===== src/rtl/lane_judge.sv =====
// Single drum lane: scrolls notes on each tick, judges hits in the bottom zone, keeps score/combo/misses.
// Optional COMBO_BONUS_EN: good hits are worth 2 points once the running combo has reached 8.
module lane_judge #(
  parameter int LANE_LEN   = 16,
  parameter int HIT_ZONE   = 2,
  parameter int SCORE_W    = 10,
  parameter int COMBO_W    = 6,
  parameter int MAX_FALLOS = 8
) (
  input  logic                clk,
  input  logic                stop,
  input  logic                start,
  input  logic                tick,
  input  logic                note_in,
  input  logic                hit,
  output logic [LANE_LEN-1:0] lane,
  output logic [SCORE_W-1:0]  score,
  output logic [COMBO_W-1:0]  combo,
  output logic [3:0]          fallos,
  output logic                acierto,
  output logic                fallo,
  output logic                fin,
  output logic [1:0]          dbg_state
);

  // Handshake: start, tick and hit are single-cycle strobes sampled on every rising clk edge;
  // there is no back-pressure, and every output reflects the strobes of the previous cycle.

  typedef enum logic [1:0] {
    S_IDLE = 2'd0,
    S_PLAY = 2'd1,
    S_OVER = 2'd2
  } state_t;

  function automatic logic [LANE_LEN-1:0] f_zone_mask();
    logic [LANE_LEN-1:0] m;
    m = '0;
    for (int i = 0; i < HIT_ZONE; i++) m[i] = 1'b1;
    return m;
  endfunction

  localparam logic [LANE_LEN-1:0] ZONE_MASK = f_zone_mask();

  state_t              r_state, w_state_nx;
  logic [LANE_LEN-1:0] r_lane, w_lane_nx, w_lane_mid;
  logic [SCORE_W-1:0]  r_score, w_score_nx, w_score_inc;
  logic [COMBO_W-1:0]  r_combo, w_combo_nx, w_combo_inc;
  logic [3:0]          r_fallos, w_fallos_nx, w_fallos_inc;
  logic                r_acierto, w_acierto_nx;
  logic                r_fallo, w_fallo_nx;

  logic [LANE_LEN-1:0] w_zone, w_lowbit;
  logic [1:0]          w_score_step;
  logic [SCORE_W:0]    w_score_sum;

  // Isolate the lowest occupied zone position so a single hit clears exactly one note.
  assign w_zone   = r_lane & ZONE_MASK;
  assign w_lowbit = w_zone & (~w_zone + LANE_LEN'(1));

`ifdef COMBO_BONUS_EN
  assign w_score_step = (r_combo >= COMBO_W'(8)) ? 2'd2 : 2'd1;
`else
  assign w_score_step = 2'd1;
`endif

  assign w_score_sum  = {1'b0, r_score} + {{(SCORE_W-1){1'b0}}, w_score_step};
  assign w_score_inc  = w_score_sum[SCORE_W] ? {SCORE_W{1'b1}} : w_score_sum[SCORE_W-1:0];
  assign w_combo_inc  = (&r_combo) ? r_combo : r_combo + COMBO_W'(1);
  assign w_fallos_inc = r_fallos + 4'd1;

  always_comb begin
    w_state_nx   = r_state;
    w_lane_nx    = r_lane;
    w_lane_mid   = r_lane;
    w_score_nx   = r_score;
    w_combo_nx   = r_combo;
    w_fallos_nx  = r_fallos;
    w_acierto_nx = 1'b0;
    w_fallo_nx   = 1'b0;
    case (r_state)
      S_IDLE, S_OVER: begin
        if (start) begin
          w_state_nx  = S_PLAY;
          w_lane_nx   = '0;
          w_score_nx  = '0;
          w_combo_nx  = '0;
          w_fallos_nx = '0;
        end
      end
      S_PLAY: begin
        if (hit) begin
          if (|w_zone) begin
            w_lane_mid   = r_lane & ~w_lowbit;
            w_acierto_nx = 1'b1;
            w_score_nx   = w_score_inc;
            w_combo_nx   = w_combo_inc;
          end else begin
            w_combo_nx = '0;
          end
        end
        // Escape is judged after the hit, so a hit on the same tick saves the bottom note.
        if (tick) begin
          if (w_lane_mid[0]) begin
            w_fallo_nx  = 1'b1;
            w_fallos_nx = w_fallos_inc;
            w_combo_nx  = '0;
            if (w_fallos_inc == 4'(MAX_FALLOS)) w_state_nx = S_OVER;
          end
          w_lane_nx = {note_in, w_lane_mid[LANE_LEN-1:1]};
        end else begin
          w_lane_nx = w_lane_mid;
        end
      end
      default: w_state_nx = S_IDLE;
    endcase
  end

  always_ff @(posedge clk or posedge stop) begin
    if (stop) begin
      r_state   <= S_IDLE;
      r_lane    <= '0;
      r_score   <= '0;
      r_combo   <= '0;
      r_fallos  <= '0;
      r_acierto <= 1'b0;
      r_fallo   <= 1'b0;
    end else begin
      r_state   <= w_state_nx;
      r_lane    <= w_lane_nx;
      r_score   <= w_score_nx;
      r_combo   <= w_combo_nx;
      r_fallos  <= w_fallos_nx;
      r_acierto <= w_acierto_nx;
      r_fallo   <= w_fallo_nx;
    end
  end

  assign lane      = r_lane;
  assign score     = r_score;
  assign combo     = r_combo;
  assign fallos    = r_fallos;
  assign acierto   = r_acierto;
  assign fallo     = r_fallo;
  assign fin       = (r_state == S_OVER);
  assign dbg_state = r_state;

endmodule


===== config.mk =====
export PLATFORM = ihp-sg13g2
export DESIGN_NAME = lane_judge
export DESIGN_NICKNAME = d
export VERILOG_FILES = /design/src/rtl/lane_judge.sv
export SDC_FILE = /design/constraint.sdc
export NUM_CORES = 1
export LEC_CHECK = 0
export ABC_AREA = 1
export ABC_CLOCK_PERIOD_IN_PS = 1300
export BUFFER_PORTS_ARGS = -buffer_cell sg13g2_buf_2
export CORE_MARGIN = 25
export CORE_UTILIZATION = 54
export CTS_CLUSTER_DIAMETER = 50
export CTS_CLUSTER_SIZE = 8
export DETAILED_ROUTE_END_ITERATION = 12
export GPL_ROUTABILITY_DRIVEN = 0
export MAX_ROUTING_LAYER = Metal4
export PLACE_DENSITY = 0.86
export SYNTH_ARGS = -nofsm -noshare
export SYNTH_HDL_FRONTEND = slang
export SYNTH_SLANG_ARGS = --single-unit

===== constraint.sdc =====
create_clock -name clk -period 1.3 [get_ports clk]
set_input_delay 0 -clock clk [delete_from_list [all_inputs] [get_ports clk]]
set_output_delay 0 -clock clk [all_outputs]
set_load 0.05 [all_outputs]

==> impl_results.md, run 1 <==
* Share of layout cells above drive strength 1 at 23.2%
* Crit start category: flop
* Max-fanout violation count at 0
* Crit path max fanout at 8
* Flops & latches, synth at 40
* Clock skew at 5.96 ps
* Post-route ant nets at 0
* Final Hold Fails at 0
* Final Cell Area at 4260 sq um
* Setup WS pre-CTS at 75.4 ps
* Vias in the first global route at 1721
* Non-Filler Instances at 315
* Final Util at 66.6%
* Die area at 17200 sq um
* Detailed-route wire length at 6730 um
* Post-CTS Setup Repair Bufs at 0
* Post-synth top cells: 82 x nand2_1, 40 x dfrbpq_1, 38 x inv_1
* Synth Cell Area at 3570 sq um
* WP data required at 1410 ps
* Post-synth top flop: dfrbpq_1
* Status: finished, final reports clean
* Top cells by area, synth: dfrbpq_1 55%, nand2_1 17%, inv_1 5.8%
* Worst path arrival time at 1300 ps
* Unique masters post-synth at 22
* Drt wl/cell at 21.4 um
* Chip width at 131 um
* Cells after synthesis at 244
* Yosys warning count at 1
* Clock buffer depth at 2
* Setup Viol. Count Final at 0
* Die Ht at 131 um
* IO Pins at 47
* DR WL Metal3 at 2900 um
* Highest Signal Layer: Metal4
* First-pass detailed-route iteration total at 4
* Worst min-delay path class: in -> reg
* WS Path Type: reg -> reg
* Area leader, netlist: dfrbpq_1
* Root buffer cell: buf_4
* Post-synth top area share at 54.9%
* Final net count at 323
* First-pass GRT wire length at 10800 um
* CTS tree: built
* Clk slew on worst S/H paths at 40 ps
* DPL Wire Length at 5390 um
* Max-cap violation count at 0
* Period utilization at 91.4%
* Post-synthesis sequential area ratio at 54.9%
* Fmax at 0.842 GHz
* Gr ovfl total at 0
* H-tree depth at 3
* Metal2 Wirelength at 3690 um
* Later-pin clock latency in the skew report at 230 ps
* Initial DRC Count at 110
* Overall routing resource usage at 7.73%
* Input/output buffers at 46
* Count of clock tree sinks at 40
* Rows at 21
* Most frequent cell after synthesis: nand2_1
* Post-Place Cells at 304
* Initial antenna violation count at 0
* Layout area overhead at 19.3%
* Mapped Nets at 250
* Via density at 5.44
* Shortest period the worst path allows at 1190 ps
* Post-DP Area at 4090 sq um
* Setup ws final at 112 ps
* Static leakage at 153 nW
* Num tapcells at 0
* Slew HR at 91.0%
* Diodes inserted at 0
* Avg Inst Size Synth at 14.6 sq um
* P per Cell Area at 858 nW/um^2
* Metal4 WL at 147 um
* Vias after detailed routing at 1714
* Maximum vdd drop at 0.0102 V
* Core area at 6400 sq um
* Measured slew at the worst slew-check pin at 226 ps
* Crit end category: flop
* Initial core utilization at 55.8%
* CTS Buf Count at 9
* Largest net degree at the start of global routing at 9
* Post-route DRC at 0
* Fin. max-slew vios at 0
cells by family (layout without fill, tap and decap cells):
| kind of cell | count (synthesis) | count (layout) | share of synthesized area, % |
|---|---|---|---|
| and+or+nand+nor | 119 | 119 | 26.3 |
| buffers and inverters | 43 | 114 | 6.91 |
| DFF | 40 | 40 | 54.9 |
| AOI/OAI and AO/OA | 37 | 37 | 9.85 |
| xor gates and xnor gates | 5 | 5 | 2.03 |
where the power goes:
group	switching, mW	internal, mW	total (mW)
clock network	0.260	0.253	0.514
registers	0.105	1.98	2.08
logic	0.789	0.270	1.06
total	1.15	2.50	3.65
placed cells by master, fill, tap and decap left out, types with 2 or more instances in the layout:
| cell type | instances |
|---|---|
| and2_1 | 2 |
| nand2b_1 | 3 |
| nor3_2 | 2 |
| nor2_2 | 5 |
| nand2_1 | 82 |
| inv_2 | 4 |
| buf_1 | 13 |
| buf_2 | 49 |
| a21oi_1 | 12 |
| nor3_1 | 3 |
| buf_4 | 9 |
| nand3_1 | 5 |
| nor2_1 | 12 |
| o21ai_1 | 20 |
| dfrbpq_1 | 40 |
| a22oi_1 | 3 |
| xnor2_1 | 5 |
| inv_1 | 37 |
| nand2_2 | 2 |
| dlygate4sd3_1 | 2 |
flip-flops by register name, summed over array words and instances (netlist names):
name       count
fallos         4
lane          16
score         10
combo          6
fallo          1
acierto        1
dbg_state      2
final cells by class:
class,count,area [sq um]
fillers,339,2140
flip-flops and latches,40,1960
clock buffers,9,131
repair buffers,64,572
multi-input cells,161,1370
inverters,41,230
timing repair:
action	4_1_cts	5_1_grt
resized for setup	0	2
hold buffers	2	0
setup endpoints to repair	0	8
endpoints found under the hold margin	2	0
critical path, stage by stage (launching register included):
cell	delay, ps
dfrbpq_1	220
inv_1	80
nor2_2	120
inv_1	120
nor2_2	130
nor2_2	100
buf_1	170
nand2_1	60
o21ai_1	60
metrics by stage:
step	hold slack [ps]	total power, mW	TNS (ps)
floorplan	86.1	2.82	0
global placement	161	3.13	0
detailed placement	177	3.16	0
CTS	46.2	3.68	0
global route	51.4	3.84	-4.58
finish	51.9	3.65	0
metal layers:
layer | up-vias | GRT usage (%)
Metal5 | - | -
Metal4 | 0 | 0.159
Metal3 | 25 | 8.50
Metal2 | 753 | 14.3
Metal1 | 936 | -
worst paths after layout:
| path | startpoint | endpoint | slack, ps | depth (start not counted) |
|---|---|---|---|---|
| min reg2reg | lane[5] | lane[5] | 300 | 2 |
| min | tick | lane[0] | 50 | 4 |
| max reg2reg | dbg_state[0] | lane[4] | 110 | 8 |
| max in group asynchronous | stop | combo[5] | 830 | 4 |
| max | dbg_state[0] | lane[4] | 110 | 8 |
| min in group asynchronous | stop | score[9] | 110 | 2 |
Power figures use the tool's default switching activity.
==> inputs of run 2 (changes only) <==
Settings changed: CORE_MARGIN 25 to 20.
==> run 2 against run 1 <==
Flip-flop and latch count did not move. Highest routed layer unchanged. Clock skew about the same. Critical path depth increased by 2. Die area is 15% lower.
==> impl_results.md, run 2 (synthesis results as in run 1) <==
* Crit end category: flop (unchanged)
* Worst reg2reg endpoint: fallos[1] (was lane[4])
* DPL Wire Length at 5010 um (was 5390 um)
* Most common cell after layout, fill and taps aside: nand2_1 (unchanged)
* Final Hold Fails at 0 (unchanged)
* Share of layout cells above drive strength 1 at 23.7% (was 23.2%)
* Post-route DRC at 0 (unchanged)
* Vias after detailed routing at 1661 (was 1714)
* Slowest CP cell: dlygate4sd3_1 (was dfrbpq_1)
* Rows at 20 (was 21)
* Via density at 5.32 (was 5.44)
* Slew HR at 91.2% (was 91.0%)
* Setup TNS at 0 ps (unchanged)
* Final Cell Area at 4250 sq um (was 4260 sq um)
* Fmax at 0.859 GHz (was 0.842 GHz)
* Max FFs per register at 16 (unchanged)
* Register-to-register setup slack at 140 ps (was 110 ps)
* Setup WS pre-CTS at 66.0 ps (was 75.4 ps)
* Final Util at 69.4% (was 66.6%)
* Post-DP Area at 4070 sq um (was 4090 sq um)
* Shortest period the worst path allows at 1160 ps (was 1190 ps)
* CTS Buf Count at 9 (unchanged)
* Crit start category: input pin (was flop)
* Chip width at 121 um (was 131 um)
* Setup ws final at 135 ps (was 112 ps)
* Count of clock tree sinks at 40 (unchanged)
* Crit path cell chain: dlygate4sd3_1 -> buf_2 -> inv_1 -> nor2_1 -> nor2_2 -> nor2_2 -> inv_1 -> nor2_1 -> nor2_1 -> a221oi_1 (was inv_1 -> nor2_2 -> inv_1 -> nor2_2 -> nor2_2 -> buf_1 -> nand2_1 -> o21ai_1)
* CP peak stage delay at 350 ps (was 220 ps)
* Setup Viol. Count Final at 0 (unchanged)
* Min-Delay Startpoint: tick (unchanged)
* Drt wl/cell at 20.5 um (was 21.4 um)
* Diodes inserted at 0 (unchanged)
* First-pass detailed-route iteration total at 4 (unchanged)
* IO Pins at 47 (unchanged)
* Max-cap violation count at 0 (unchanged)
* Commonest cells after routing, fill and taps aside: 82 x nand2_1, 49 x buf_2, 40 x dfrbpq_1 (unchanged)
* H-tree depth at 3 (unchanged)
* Input/output buffers at 46 (unchanged)
* Clock skew at 6.30 ps (was 5.96 ps)
* Largest net degree at the start of global routing at 9 (unchanged)
* Die Ht at 121 um (was 131 um)
* WS Path Type: in -> reg (was reg -> reg)
* Measured slew at the worst slew-check pin at 221 ps (was 226 ps)
* RR Startpoint: dbg_state[0] (unchanged)
* WP data required at 1370 ps (was 1410 ps)
* Layout area overhead at 19.2% (was 19.3%)
* Overall routing resource usage at 8.93% (was 7.73%)
* Worst path arrival time at 1240 ps (was 1300 ps)
* Initial DRC Count at 59 (was 110)
* Clock buffer depth at 2 (unchanged)
* Later-pin clock latency in the skew report at 220 ps (was 230 ps)
* Hold depth at 4 (unchanged)
* Initial core utilization at 58.2% (was 55.8%)
* Hold_ws at 61.4 ps (was 51.9 ps)
* Num tapcells at 0 (unchanged)
* Critical Path Most Common Cell: nor2_1 (was nor2_2)
* First-pass GRT wire length at 10200 um (was 10800 um)
* Gr ovfl total at 0 (unchanged)
* Post-route ant nets at 0 (unchanged)
* Core area at 6130 sq um (was 6400 sq um)
* Total power at 3.66 mW (was 3.65 mW)
* Vias in the first global route at 1716 (was 1721)
* Period utilization at 89.6% (was 91.4%)
* P per Cell Area at 860 nW/um^2 (was 858 nW/um^2)
* Worst hold endpoint: lane[1] (was lane[0])
* Reg2reg path depth at 7 (was 8)
* Die area at 14700 sq um (was 17200 sq um)
* Delay-heaviest family, CP: simple AND/OR/NAND/NOR gates (unchanged)
* Fin. max-slew vios at 0 (unchanged)
* Static leakage at 142 nW (was 153 nW)
* Non-Filler Instances at 312 (was 315)
* Detailed-route wire length at 6400 um (was 6730 um)
* Clk slew on worst S/H paths at 40 ps (about the same)
* Final net count at 320 (was 323)
* WP buf/inv at 4 (was 3)
* Post-Place Cells at 299 (was 304)
* Root buffer cell: buf_4 (unchanged)
* CTS tree: built (unchanged)
* Status: finished, final reports clean (unchanged)
* RSZ-0062 raised after global routing: false
* Worst min-delay path class: in -> reg (unchanged)
* Initial antenna violation count at 0 (unchanged)
* Max-fanout violation count at 0 (unchanged)
* Crit path max fanout at 8 (unchanged)
* Maximum vdd drop at 0.0194 V (was 0.0102 V)
## run 2: changes by cell type in the layout (fill, tap and decap cells not counted), sizes merged
cell	before	now
buf	71	68
## run 2: power breakdown
group	internal, mW	total, mW	switching [mW]
combinational	0.287	1.07	0.779
clock	0.253	0.512	0.258
sequential	1.98	2.08	0.105
total	2.52	3.66	1.14
## run 2: layout make-up
class	instances	area, sq um
Timing Repair Buffer	61	566
Sequential cell	40	1960
Multi-Input combinational cell	161	1370
Clock buffer	9	131
Inverter	41	230
Fill cell	296	1880
## run 2: per-layer routing
layer | vias to the layer above | global-route usage [%] | routed length [um]
Metal3 | 19 | 10.4 | 2870
Metal4 | 0 | 0 | 108
Metal1 | 924 | - | -
Metal2 | 718 | 16.0 | 3420
Metal5 | - | - | 0
## run 2: worst max path at each step
stage / from / end / slack [ps] / cells past startpoint
floorplan: score[0] / score[0] / 80 / 8
global placement: dbg_state[0] / fallos[1] / 180 / 9
detailed placement: dbg_state[0] / lane[12] / 70 / 8
CTS: dbg_state[0] / lane[12] / 40 / 8
global route: combo[2] / combo[3] / 20 / 9
finish: start / fallos[1] / 140 / 10
## run 2: tightest hold or removal path: cells and delay by family
kind	cells	cell delay, ps
AND/OR/NAND/NOR	2	110
buffers and inverters	1	70
AO/OA/AOI/OAI	1	70
## run 2: timing repair
item | CTS | global route
setup buffers | 0 | 2
hold buffers | 2 | 0
setup endpoints to repair | 0 | 8
endpoints found under the hold margin | 2 | 0
gates resized for setup | 0 | 2
